### config.mk
export PLATFORM = ihp-sg13g2
export DESIGN_NAME = alu_pipe
export DESIGN_NICKNAME = d
export VERILOG_FILES = /design/src/rtl/alu_pipe.sv
export SDC_FILE = /design/constraint.sdc
export NUM_CORES = 1
export LEC_CHECK = 0
export ABC_AREA = 1
export BUFFER_PORTS_ARGS = -buffer_cell sg13g2_buf_1
export CORE_UTILIZATION = 55
export CTS_BUF_LIST = sg13g2_buf_2
export CTS_CLUSTER_SIZE = 5
export DETAILED_ROUTE_END_ITERATION = 10
export PLACE_DENSITY = 0.77
export RECOVER_POWER = 25
export SYNTH_ARGS = -nofsm -noshare
export SYNTH_HDL_FRONTEND = slang
export SYNTH_SLANG_ARGS = --single-unit
### constraint.sdc
create_clock -name clk -period 4.2 [get_ports clk]
set_clock_uncertainty 0.2 [all_clocks]
set_input_delay 1.05 -clock clk [delete_from_list [all_inputs] [get_ports clk]]
set_output_delay 1.05 -clock clk [all_outputs]
set_load 0.03 [all_outputs]
### src/rtl/alu_pipe.sv
// WIDTH-bit pipelined ALU: single-cycle logic/arithmetic ops with a registered result,
// plus an iterative shift-add multiplier, behind valid/ready handshakes on both sides.
module alu_pipe #(
  parameter int WIDTH = 32
) (
  input  logic             clk,
  input  logic             rst_n,
  input  logic             in_valid,
  output logic             in_ready,
  input  logic [WIDTH-1:0] a,
  input  logic [WIDTH-1:0] b,
  input  logic [3:0]       op,
  output logic             out_valid,
  input  logic             out_ready,
  output logic [WIDTH-1:0] result,
  output logic             zero,
  output logic             ovf,
  output logic [1:0]       state_dbg
);

  // Handshake: a transfer happens on a rising edge where valid && ready are both 1.
  // The source holds a/b/op while in_valid && !in_ready; the result holds while
  // out_valid && !out_ready.

  localparam int CW = $clog2(WIDTH + 1);

  localparam logic [3:0] OP_AND = 4'b0000;
  localparam logic [3:0] OP_OR  = 4'b0001;
  localparam logic [3:0] OP_ADD = 4'b0010;
  localparam logic [3:0] OP_SUB = 4'b0110;
  localparam logic [3:0] OP_SLT = 4'b0111;
  localparam logic [3:0] OP_NOR = 4'b1100;
  localparam logic [3:0] OP_MUL = 4'b1000;

  typedef enum logic [1:0] {
    IDLE = 2'd0,
    BUSY = 2'd1,
    FULL = 2'd2
  } state_t;

  state_t state, state_next;

  logic               accept;
  logic               is_mul;
  logic               mul_done;
  logic               b_inv;
  logic [WIDTH-1:0]   b_eff;
  logic [WIDTH-1:0]   sum;
  logic               cout;
  logic [WIDTH-1:0]   low_sum;
  logic               add_ovf;
  logic [WIDTH-1:0]   alu_res;
  logic               alu_ovf;

  logic [2*WIDTH-1:0] mcand;
  logic [WIDTH-1:0]   mplier;
  logic [2*WIDTH-1:0] acc;
  logic [2*WIDTH-1:0] acc_next;
  logic [CW-1:0]      cnt;

  assign accept   = in_valid && in_ready;
  assign is_mul   = (op == OP_MUL);
  assign mul_done = (state == BUSY) && (cnt == CW'(1));

  // State register
  always_ff @(posedge clk or negedge rst_n) begin
    if (!rst_n) state <= IDLE;
    else        state <= state_next;
  end

  // Next-state logic
  always_comb begin
    state_next = state;
    case (state)
      IDLE:    if (in_valid) state_next = is_mul ? BUSY : FULL;
      BUSY:    if (mul_done) state_next = FULL;
      FULL: begin
        if (out_ready) begin
          if (in_valid) state_next = is_mul ? BUSY : FULL;
          else          state_next = IDLE;
        end
      end
      default: state_next = IDLE;
    endcase
  end

  // Output logic
  always_comb begin
    in_ready  = (state == IDLE) || ((state == FULL) && out_ready);
    out_valid = (state == FULL);
    state_dbg = state;
  end

  // One shared adder; the carry into the MSB comes from the low WIDTH-1 bits.
  always_comb begin
    b_inv         = (op == OP_SUB) || (op == OP_SLT);
    b_eff         = b_inv ? ~b : b;
    {cout, sum}   = {1'b0, a} + {1'b0, b_eff} + (WIDTH+1)'(b_inv);
    low_sum       = {1'b0, a[WIDTH-2:0]} + {1'b0, b_eff[WIDTH-2:0]} + WIDTH'(b_inv);
    add_ovf       = low_sum[WIDTH-1] ^ cout;
  end

  always_comb begin
    alu_res = '0;
    alu_ovf = 1'b0;
    case (op)
      OP_AND: alu_res = a & b;
      OP_OR:  alu_res = a | b;
      OP_NOR: alu_res = ~(a | b);
      OP_ADD: begin alu_res = sum; alu_ovf = add_ovf; end
      OP_SUB: begin alu_res = sum; alu_ovf = add_ovf; end
      OP_SLT: alu_res = {{(WIDTH-1){1'b0}}, sum[WIDTH-1] ^ add_ovf};
      default: alu_res = '0;
    endcase
  end

  assign acc_next = mplier[0] ? (acc + mcand) : acc;

  // Datapath: output register and multiplier iteration state
  always_ff @(posedge clk or negedge rst_n) begin
    if (!rst_n) begin
      result <= '0;
      zero   <= 1'b0;
      ovf    <= 1'b0;
      mcand  <= '0;
      mplier <= '0;
      acc    <= '0;
      cnt    <= '0;
    end else if (accept) begin
      if (is_mul) begin
        mcand  <= {{WIDTH{1'b0}}, a};
        mplier <= b;
        acc    <= '0;
        cnt    <= CW'(WIDTH);
      end else begin
        result <= alu_res;
        zero   <= (alu_res == '0);
        ovf    <= alu_ovf;
      end
    end else if (state == BUSY) begin
      acc    <= acc_next;
      mcand  <= mcand << 1;
      mplier <= mplier >> 1;
      cnt    <= cnt - CW'(1);
      if (mul_done) begin
        result <= acc_next[WIDTH-1:0];
        zero   <= (acc_next[WIDTH-1:0] == '0);
        ovf    <= |acc_next[2*WIDTH-1:WIDTH];
      end
    end
  end

endmodule

* Word level (Yosys, flattened, before mapping)
Cells that the tools add are included.
** Word-level totals
- Register bits after elaboration :: 202
- Output and inout port bits :: 38
- Word-level logic and storage cells :: 84
** Cells by class
- Add/subtract/negate cells :: 6
- Equal/unequal tests :: 14
- Multiplexer cells :: 34
- Bitwise operators :: 6
- Reduce and logical (&&, ||, !) cells :: 16
** Operators by type and width (number)
- 64-bit two-way mux :: 7
- 32-bit two-way mux :: 8
- 32-bit case mux with 5 select lines :: 1
- 64-bit adder :: 1
- 32-bit zero test :: 2
- 32-bit NOT :: 2
- 32-bit by 32-bit adder with 33-bit output :: 1
- 33-bit by 1-bit adder with 33-bit output :: 1
- 31-bit by 31-bit adder with 32-bit output :: 1
- 32-bit by 1-bit adder with 32-bit output :: 1
- 32-bit bitwise AND :: 1
- 32-bit OR :: 1
- 32-bit OR reduction :: 1
- 6-bit two-way mux :: 3
- 2-bit two-way mux :: 5
- 1-bit two-way mux :: 9
- 4-bit by 3-bit equality test with 1-bit output, second input constant :: 2
- 4-bit equality test, second input constant :: 2
- 6-bit by 1-bit equality test with 1-bit output, second input constant :: 1
- 2-bit inequality test, second input constant :: 3
- 2-bit case mux with 3 select lines :: 1
- 3-bit AND reduction :: 2
- 6-bit by 1-bit subtractor with 6-bit output, second input constant :: 1
- 4-bit by 1-bit equality test with 1-bit output, second input constant :: 1
- 12 further kinds :: 18

* Logic depth before layout (Yosys ltp)
Gate-level depths: netlist of the first run.
- Depth in word-level cells :: 11
- Gate-level depth with buffers :: 48

* Least setup slack after synthesis of the first run
Ideal clock, no wire load.
- Kind :: input -> register
- From :: input port op[1]
- To :: register zero
- Library setup time :: 121 ps
- Arrival time :: 3899 ps
- Setup slack :: -21 ps
- Stages :: 40
- Path through :: buf_8 > nand3_1 > buf_4 > o21ai_1 > a21oi_2 > nand2_2 > nand3_1 > nand2_2 > nand2_2 > nand2_2 > nand3_1 > nand2_2 > nand3_1 > nand2_2 > nand3_1 > nand2_2 > nand3_1 > nand2_2 > [... 4 more ...] > nand3_1 > nand2_2 > nand3_1 > nand2_2 > nand3_1 > nand2_2 > nand3_1 > nand2_2 > nand3_1 > nand2_2 > nand3_1 > nand2_2 > nand3_1 > nand2_2 > o21ai_1 > nor2_2 > nand2_2 > a21oi_2
** Between the ends
- Word-level cells in the longest chain between the ends :: 11
- Elaborated cells on any way between the ends :: 22
- Classes of those cells :: add/sub: 4; eq/ne: 7; mux: 4; bitwise: 2; reduce/logical: 5
** RTL lines
- start: declaration :: line 12 : input logic [3:0] op,
- 4-bit by 3-bit equality test with 1-bit output :: line 96, 106
- 1-bit logical OR :: line 96 : b_inv = (op == OP_SUB) || (op == OP_SLT);
- 32-bit two-way mux :: line 97 : b_eff = b_inv ? ~b : b;
- 32-bit by 32-bit adder with 33-bit output or 31-bit by 31-bit adder with 32-bit output (tied branches) :: line 98, 99
- 33-bit by 1-bit adder with 33-bit output or 32-bit by 1-bit adder with 32-bit output (tied branches) :: line 98, 99
- 1-bit bitwise XOR :: line 100 : add_ovf = low_sum[WIDTH-1] ^ cout;
- 1-bit bitwise XOR :: line 112 : OP_SLT: alu_res = {{(WIDTH-1){1'b0}}, sum[WIDTH-1] ^ add_ovf};
- 32-bit case mux with 5 select lines :: line 106 : case (op)
- 32-bit zero test :: line 137 : zero <= (alu_res == '0);
- 1-bit two-way mux :: line 130 : if (is_mul) begin
- 1-bit two-way mux :: line 129 : end else if (accept) begin
- end signal: assignment :: line 137
- end signal: assignment :: line 147 : zero <= (acc_next[WIDTH-1:0] == '0);
- end: declaration :: line 16 : output logic zero,
Several ways; a longest one is shown, not always the timed one. The select of a mux whose other input is x is not followed.
A chain may end at the register's enable or synchronous reset.

* Worst setup path in the final report of the first run
- From :: input port op[3]
- To :: register zero
Same word-level chain as after synthesis.

==> results.json, run 1 <==
{
  "run_status": "finished with violations",
  "violated_checks": "negative setup slack",
  "design_power_total_w": 0.00841,
  "root_buffer": "sg13g2_buf_2",
  "hp-class": "reg2reg",
  "chipWidth_um": 262,
  "avgViaCountPerCell": 6.06,
  "wl_metal4_um": 3440,
  "cts_tree": "done",
  "vias": 16400,
  "finish.cell_count_without_fillers": 2704,
  "hold_buffers": 0,
  "final_worst_setup_slack_ns": -0.163,
  "tapcell.inserted": 0,
  "num_antenna_cells": 0,
  "hold_viol_final": 0,
  "critical_path.startpoint_type": "primary input",
  "num-fill-cells": 2930,
  "grt_start_max_net_pins": 9,
  "first_global_vias": 15800,
  "groute.usage.overall_pct": 11.6,
  "cp_num_buf_inv": 5,
  "drt_pre_antenna_iters": 5,
  "number_of_antenna_violations_at_the_first_check_in_global_routing": 1,
  "initial_utilization_pct": 56.1,
  "die-area_sq_mm": 0.0686,
  "clock_transition_at_the_register_clock_pins_on_the_worst_setup_and_hold_paths_after_cts_ns": 0.06,
  "clock_sinks": 202,
  "critical_path.max_fanout": 5,
  "syn_nets": 2431,
  "worst_path_most_repeated_cell": "sg13g2_nand2_2",
  "metal3_length_um": 27500,
  "wl_per_cell_um": 23.2,
  "worst-endpoint-required_ns": 4.32,
  "first_iter_violations": 1079,
  "power_per_cell_area_mw_per_mm2": 274,
  "worst_path_largest_cell_delay_ns": 0.14,
  "drc_violation_count_after_routing": 0,
  "cts_max_level": 3,
  "distinct_cell_type_count_after_synthesis": 34,
  "crit_cells": 42,
  "clock_tree.buffer_depth": 3,
  "worst_setup_path_startpoint": "op[3]",
  "maxCapViolations": 0,
  "detail_route.wirelength_um": 62800,
  "sequentialPowerShare_pct": 49.7,
  "routedLengthmetal2_um": 31800,
  "leakage_nw": 1340,
  "post_dp_cell_area_sq_mm": 0.0296,
  "path_class": "in2reg",
  "syn_area_per_cell_sq_um": 12.0,
  "grt_first_pass_wirelength_um": 97800,
  "setup-violations-final": 4,
  "minimum_period_implied_by_the_final_worst_setup_slack_ns": 4.36,
  "slew-limit-headroom_pct": 88.1,
  "cell_area_after_synthesis_sq_mm": 0.0283,
  "register_cell_area_after_layout_sq_mm": 0.00990,
  "clock_share_of_power_pct": 9.5,
  "place_congestion": 0.529,
  "p_sw_w": 0.00311,
  "fmax_mhz": 229,
  "floorplan.io_pins": 110,
  "dp_slack_ns": -0.494,
  "fanout_violations": 0,
  "rsz0062_at_grt": "true",
  "cts_buffers": 57,
  "arrival_ns": 4.49,
  "power.switching_fraction_pct": 37.0,
  "share_of_cells_above_drive_strength_1_pct": 5.99,
  "power_frac_comb_pct": 40.8,
  "min_delay_path_depth": 2,
  "core_area_sq_mm": 0.0505,
  "finish.instance_area_sq_mm": 0.0307,
  "synth-seq-area-share_pct": 34.9,
  "die_h_um": 262,
  "setup_tns_ns": -0.290,
  "end_kind": "flop",
  "reg2reg_depth": 43,
  "internal-power_w": 0.00530,
  "post-dp-hpwl_um": 50400,
  "worstSkewPairLatency_ns": 0.45,
  "combined_area_of_the_multi_input_logic_cells_sq_mm": 0.0156,
  "dp.cells": 2587,
  "worst_hold_startpoint": "result[21]",
  "rows": 59,
  "slew_violations": 0,
  "crit_path_top_delay_cell": "sg13g2_xnor2_1",
  "post_route_clock_period_utilization_pct": 104,
  "post_synth_inst_count": 2359,
  "irDropWorstVdd_uv": 7250,
  "layout.nets": 2752,
  "ys.warnings.count": 1,
  "tightestPinTransition_ns": 0.297,
  "global_route.overflow_total": 0,
  "placement.io_buffers": 109,
  "layout-area-overhead-vs-synth_pct": 8.26,
  "critical-path-top-delay-family": "simple AND/OR/NAND/NOR gates",
  "post_synthesis_sequential_element_count": 202,
  "topRoutingLayerUsed": "Metal5",
  "drtAntennaViolNets": 0,
  "rr_startpoint": "mcand[0]"
}
-- tightest hold or removal path, delay by kind of cell, from the launching register on --
family / cells / cell delay [ns]
AO/OA/AOI/OAI: 1 / 0.05
buffers and inverters: 1 / 0.03
flip-flops: 1 / 0.19
-- flip-flops by register name, indices dropped and copies added, names as in the netlist --
register,count
cnt,6
state_dbg,2
zero,1
ovf,1
mcand,64
result,32
mplier,32
acc,64
-- synthesized netlist by cell type, drive strengths merged --
cell type / number / area share [%]
a21o: 18 / 0.81
nand2: 487 / 13
and2: 15 / 0.48
a21oi: 205 / 6.7
xnor2: 62 / 3.2
nor3: 44 / 1.4
nand4: 21 / 0.81
dfrbpq: 202 / 35
and3: 2 / 0.090
xor2: 16 / 0.82
a22oi: 45 / 1.7
nor2b: 66 / 2.1
mux2: 17 / 1.1
nor4: 9 / 0.38
a221oi: 4 / 0.20
o21ai: 234 / 7.5
inv: 279 / 5.5
nand2b: 38 / 1.3
or3: 1 / 0.045
nand3: 109 / 3.5
buf: 140 / 5.1
nand3b: 31 / 1.4
nor2: 314 / 8.1
-- what timing repair did --
item / CTS / global route
resized for setup: 0 / 39
hold endpoints to repair: 0 / 0
gates cloned: 0 / 0
pin swaps: 1 / 18
setup buffers: 4 / 30
setup endpoints to repair: 2 / 12
-- power groups by stage --
stage               registers, W  logic [W]  clock network, W
CTS                      0.00418    0.00335          0.000780
finish                   0.00418    0.00343          0.000796
detailed placement       0.00422    0.00332                 0
global placement         0.00419    0.00324                 0
global route             0.00425    0.00384          0.000866
floorplan                0.00419    0.00255                 0
-- routing by layer --
metal	global-route usage [%]	vias up
Metal4	0.421	2
Metal1	-	8411
Metal5	0	-
Metal3	18.5	589
Metal2	28.7	7384
-- layout by cell type (no fill, tap or decap), types with 45 or more instances in the layout --
cell,instances
sg13g2_a22oi_1,45
sg13g2_nand2_2,51
sg13g2_nand3_1,109
sg13g2_dfrbpq_1,198
sg13g2_buf_2,62
sg13g2_o21ai_1,234
sg13g2_buf_1,395
sg13g2_nor2b_1,66
sg13g2_nor2_1,306
sg13g2_nand2_1,436
sg13g2_a21oi_1,196
sg13g2_inv_1,288
sg13g2_xnor2_1,62
-- worst paths after layout --
check                      slack, ns          to
max                            -0.16        zero
min                             0.09  result[21]
max reg2reg                     0.21         ovf
min reg2reg                     0.09  result[21]
max in group asynchronous       1.99     acc[53]
min in group asynchronous       0.81  mplier[12]
-- stage by stage --
stage / hold slack (ns) / utilization, %
finish: 0.0944 / 60.7
global route: 0.110 / 60.7
CTS: 0.0967 / 59.9
detailed placement: 0.0810 / 58.5
global placement: 0.0790 / 58.5
floorplan: 0.0679 / -
-- kinds of logic (layout without fill, tap and decap cells) --
group | after synthesis | in the layout | synth area share (%)
compound gates | 506 | 506 | 16.9
mux | 17 | 17 | 1.09
flops | 202 | 202 | 34.9
buf+inv | 419 | 764 | 10.6
xor+xnor | 78 | 78 | 4.00
simple gates | 1137 | 1137 | 32.5
-- final cells by class --
class	count	share of cell area (%)
Multi-Input combinational cell	1738	50.8
Sequential cell	202	32.3
Timing Repair Buffer	402	9.69
Inverter	279	5.07
Clock buffer	57	1.69
Clock inverter	26	0.503
Power figures use the tool's default switching activity.
==> run 2, diff against run 1 <==
Settings changed: CORE_ASPECT_RATIO set to 0.8, PLACE_DENSITY 0.77 to 0.74.
Clock period 4.2 ns to 5.35 ns, I/O delays scaled along.
==> results.json, run 2 (synthesis gave the netlist of run 1 again) <==
{
  "hp-class": "reg2reg",
  "arrival_ns": 4.94,
  "critical_path.max_fanout": 5,
  "post_dp_cell_area_sq_mm": 0.0288,
  "power_per_cell_area_mw_per_mm2": 223,
  "worst-endpoint-required_ns": 5.47,
  "share_of_cells_above_drive_strength_1_pct": 4.99,
  "post_route_clock_period_utilization_pct": 89.9,
  "floorplan.io_pins": 110,
  "irDropWorstVdd_uv": 11600,
  "largestRegisters": "acc x64, mcand x64",
  "crit_path_top_delay_cell": "sg13g2_nand3_1",
  "cts_buffers": 58,
  "drc_violation_count_after_routing": 0,
  "minimum_period_implied_by_the_final_worst_setup_slack_ns": 4.81,
  "setup-violations-final": 0,
  "register_cell_area_after_layout_sq_mm": 0.00990,
  "layout-area-overhead-vs-synth_pct": 4.00,
  "slew_violations": 0,
  "first_iter_violations": 992,
  "worstSkewPairLatency_ns": 0.47,
  "drtAntennaViolNets": 0,
  "clock_sinks": 202,
  "end_kind": "flop",
  "wl_per_cell_um": 24.3,
  "detail_route.wirelength_um": 62400,
  "vias": 15900,
  "die_h_um": 238,
  "finish.instance_area_sq_mm": 0.0295,
  "maxCapViolations": 0,
  "tapcell.inserted": 0,
  "cts_max_level": 3,
  "rows": 53,
  "initial_utilization_pct": 55.8,
  "avgViaCountPerCell": 6.22,
  "first_global_vias": 15800,
  "critical_path.startpoint_type": "primary input",
  "hold_viol_final": 0,
  "layout.nets": 2609,
  "run_status": "finished clean",
  "die-area_sq_mm": 0.0687,
  "num_antenna_cells": 0,
  "global_route.overflow_total": 0,
  "dp.cells": 2477,
  "placement.io_buffers": 109,
  "clock_tree.buffer_depth": 3,
  "drt_pre_antenna_iters": 5,
  "cts.repair_timing.setup_buffer_count": 0,
  "combined_area_of_the_multi_input_logic_cells_sq_mm": 0.0154,
  "groute.usage.overall_pct": 11.7,
  "chipWidth_um": 289,
  "worst_path_largest_cell_delay_ns": 0.24,
  "fmax_mhz": 208,
  "cts_tree": "done",
  "slew-limit-headroom_pct": 81.9,
  "most-common-layout-cells": "sg13g2_nand2_1 (452), sg13g2_nor2_1 (310), sg13g2_inv_1 (286)",
  "grt_start_max_net_pins": 9,
  "layout_commonest_cell": "sg13g2_nand2_1",
  "finish.cell_count_without_fillers": 2564,
  "number_of_antenna_violations_at_the_first_check_in_global_routing": 1,
  "post_cts_resize_count": 0,
  "fanout_violations": 0,
  "hold_buffers": 0,
  "clock_transition_at_the_register_clock_pins_on_the_worst_setup_and_hold_paths_after_cts_ns": 0.06,
  "end_of_flow_core_utilization_pct": 58.0,
  "grt_first_pass_wirelength_um": 98900,
  "post-dp-hpwl_um": 50700,
  "leakage_nw": 1420,
  "place_congestion": 0.513,
  "num-fill-cells": 2982,
  "core_area_sq_mm": 0.0508,
  "tightestPinTransition_ns": 0.455,
  "setup_tns_ns": 0,
  "worst_path_most_repeated_cell": "sg13g2_nand2_2",
  "rsz0062_at_grt": "false",
  "path_class": "in2reg",
  "root_buffer": "sg13g2_buf_2"
}
-- run 2: critical path: cells and delay by family --
kind                   cells  cell delay, ns
AOI/OAI and AO/OA          4            0.49
buffers and inverters      1            0.11
and+or+nand+nor           34            3.01
-- run 2: routing by layer --
layer	vias up	track usage (%)	wire, um
Metal2	7266	26.7	29400
Metal4	18	0.124	3040
Metal5	-	0	139
Metal1	8123	-	-
Metal3	535	20.4	29800
-- run 2: per-stage QoR --
step,hold WS [ns],setup WS (ns),power [W]
2_1_floorplan,0.0679,0.842,0.00529
3_3_place_gp,0.0778,0.355,0.00582
3_5_place_dp,0.0807,0.159,0.00590
4_1_cts,0.0969,0.642,0.00653
5_1_grt,0.119,0.139,0.00701
6_report,0.0976,0.538,0.00658
-- run 2: cell type report --
class	count	share of cell area (%)
Multi-Input combinational cell	1738	52.4
Timing Repair Buffer	258	6.35
Inverter	279	5.25
Clock inverter	22	0.425
Sequential cell	202	33.6
Clock buffer	65	2.00
-- run 2: power breakdown --
group	total, W	switching (W)	internal, W
sequential	0.00327	0.000327	0.00295
clock	0.000656	0.000405	0.000250
combinational	0.00265	0.00169	0.000951
-- run 2: final timing paths --
path	from	end	slack [ns]	depth (start not counted)
worst max-delay path	op[2]	ovf	0.54	39
max in group asynchronous	rst_n	result[9]	2.78	5
worst max register to register	mcand[0]	ovf	1.16	43
worst min-delay path	result[19]	result[19]	0.1	2
min in group asynchronous	rst_n	mcand[26]	1.11	1
worst min register to register	result[19]	result[19]	0.1	2
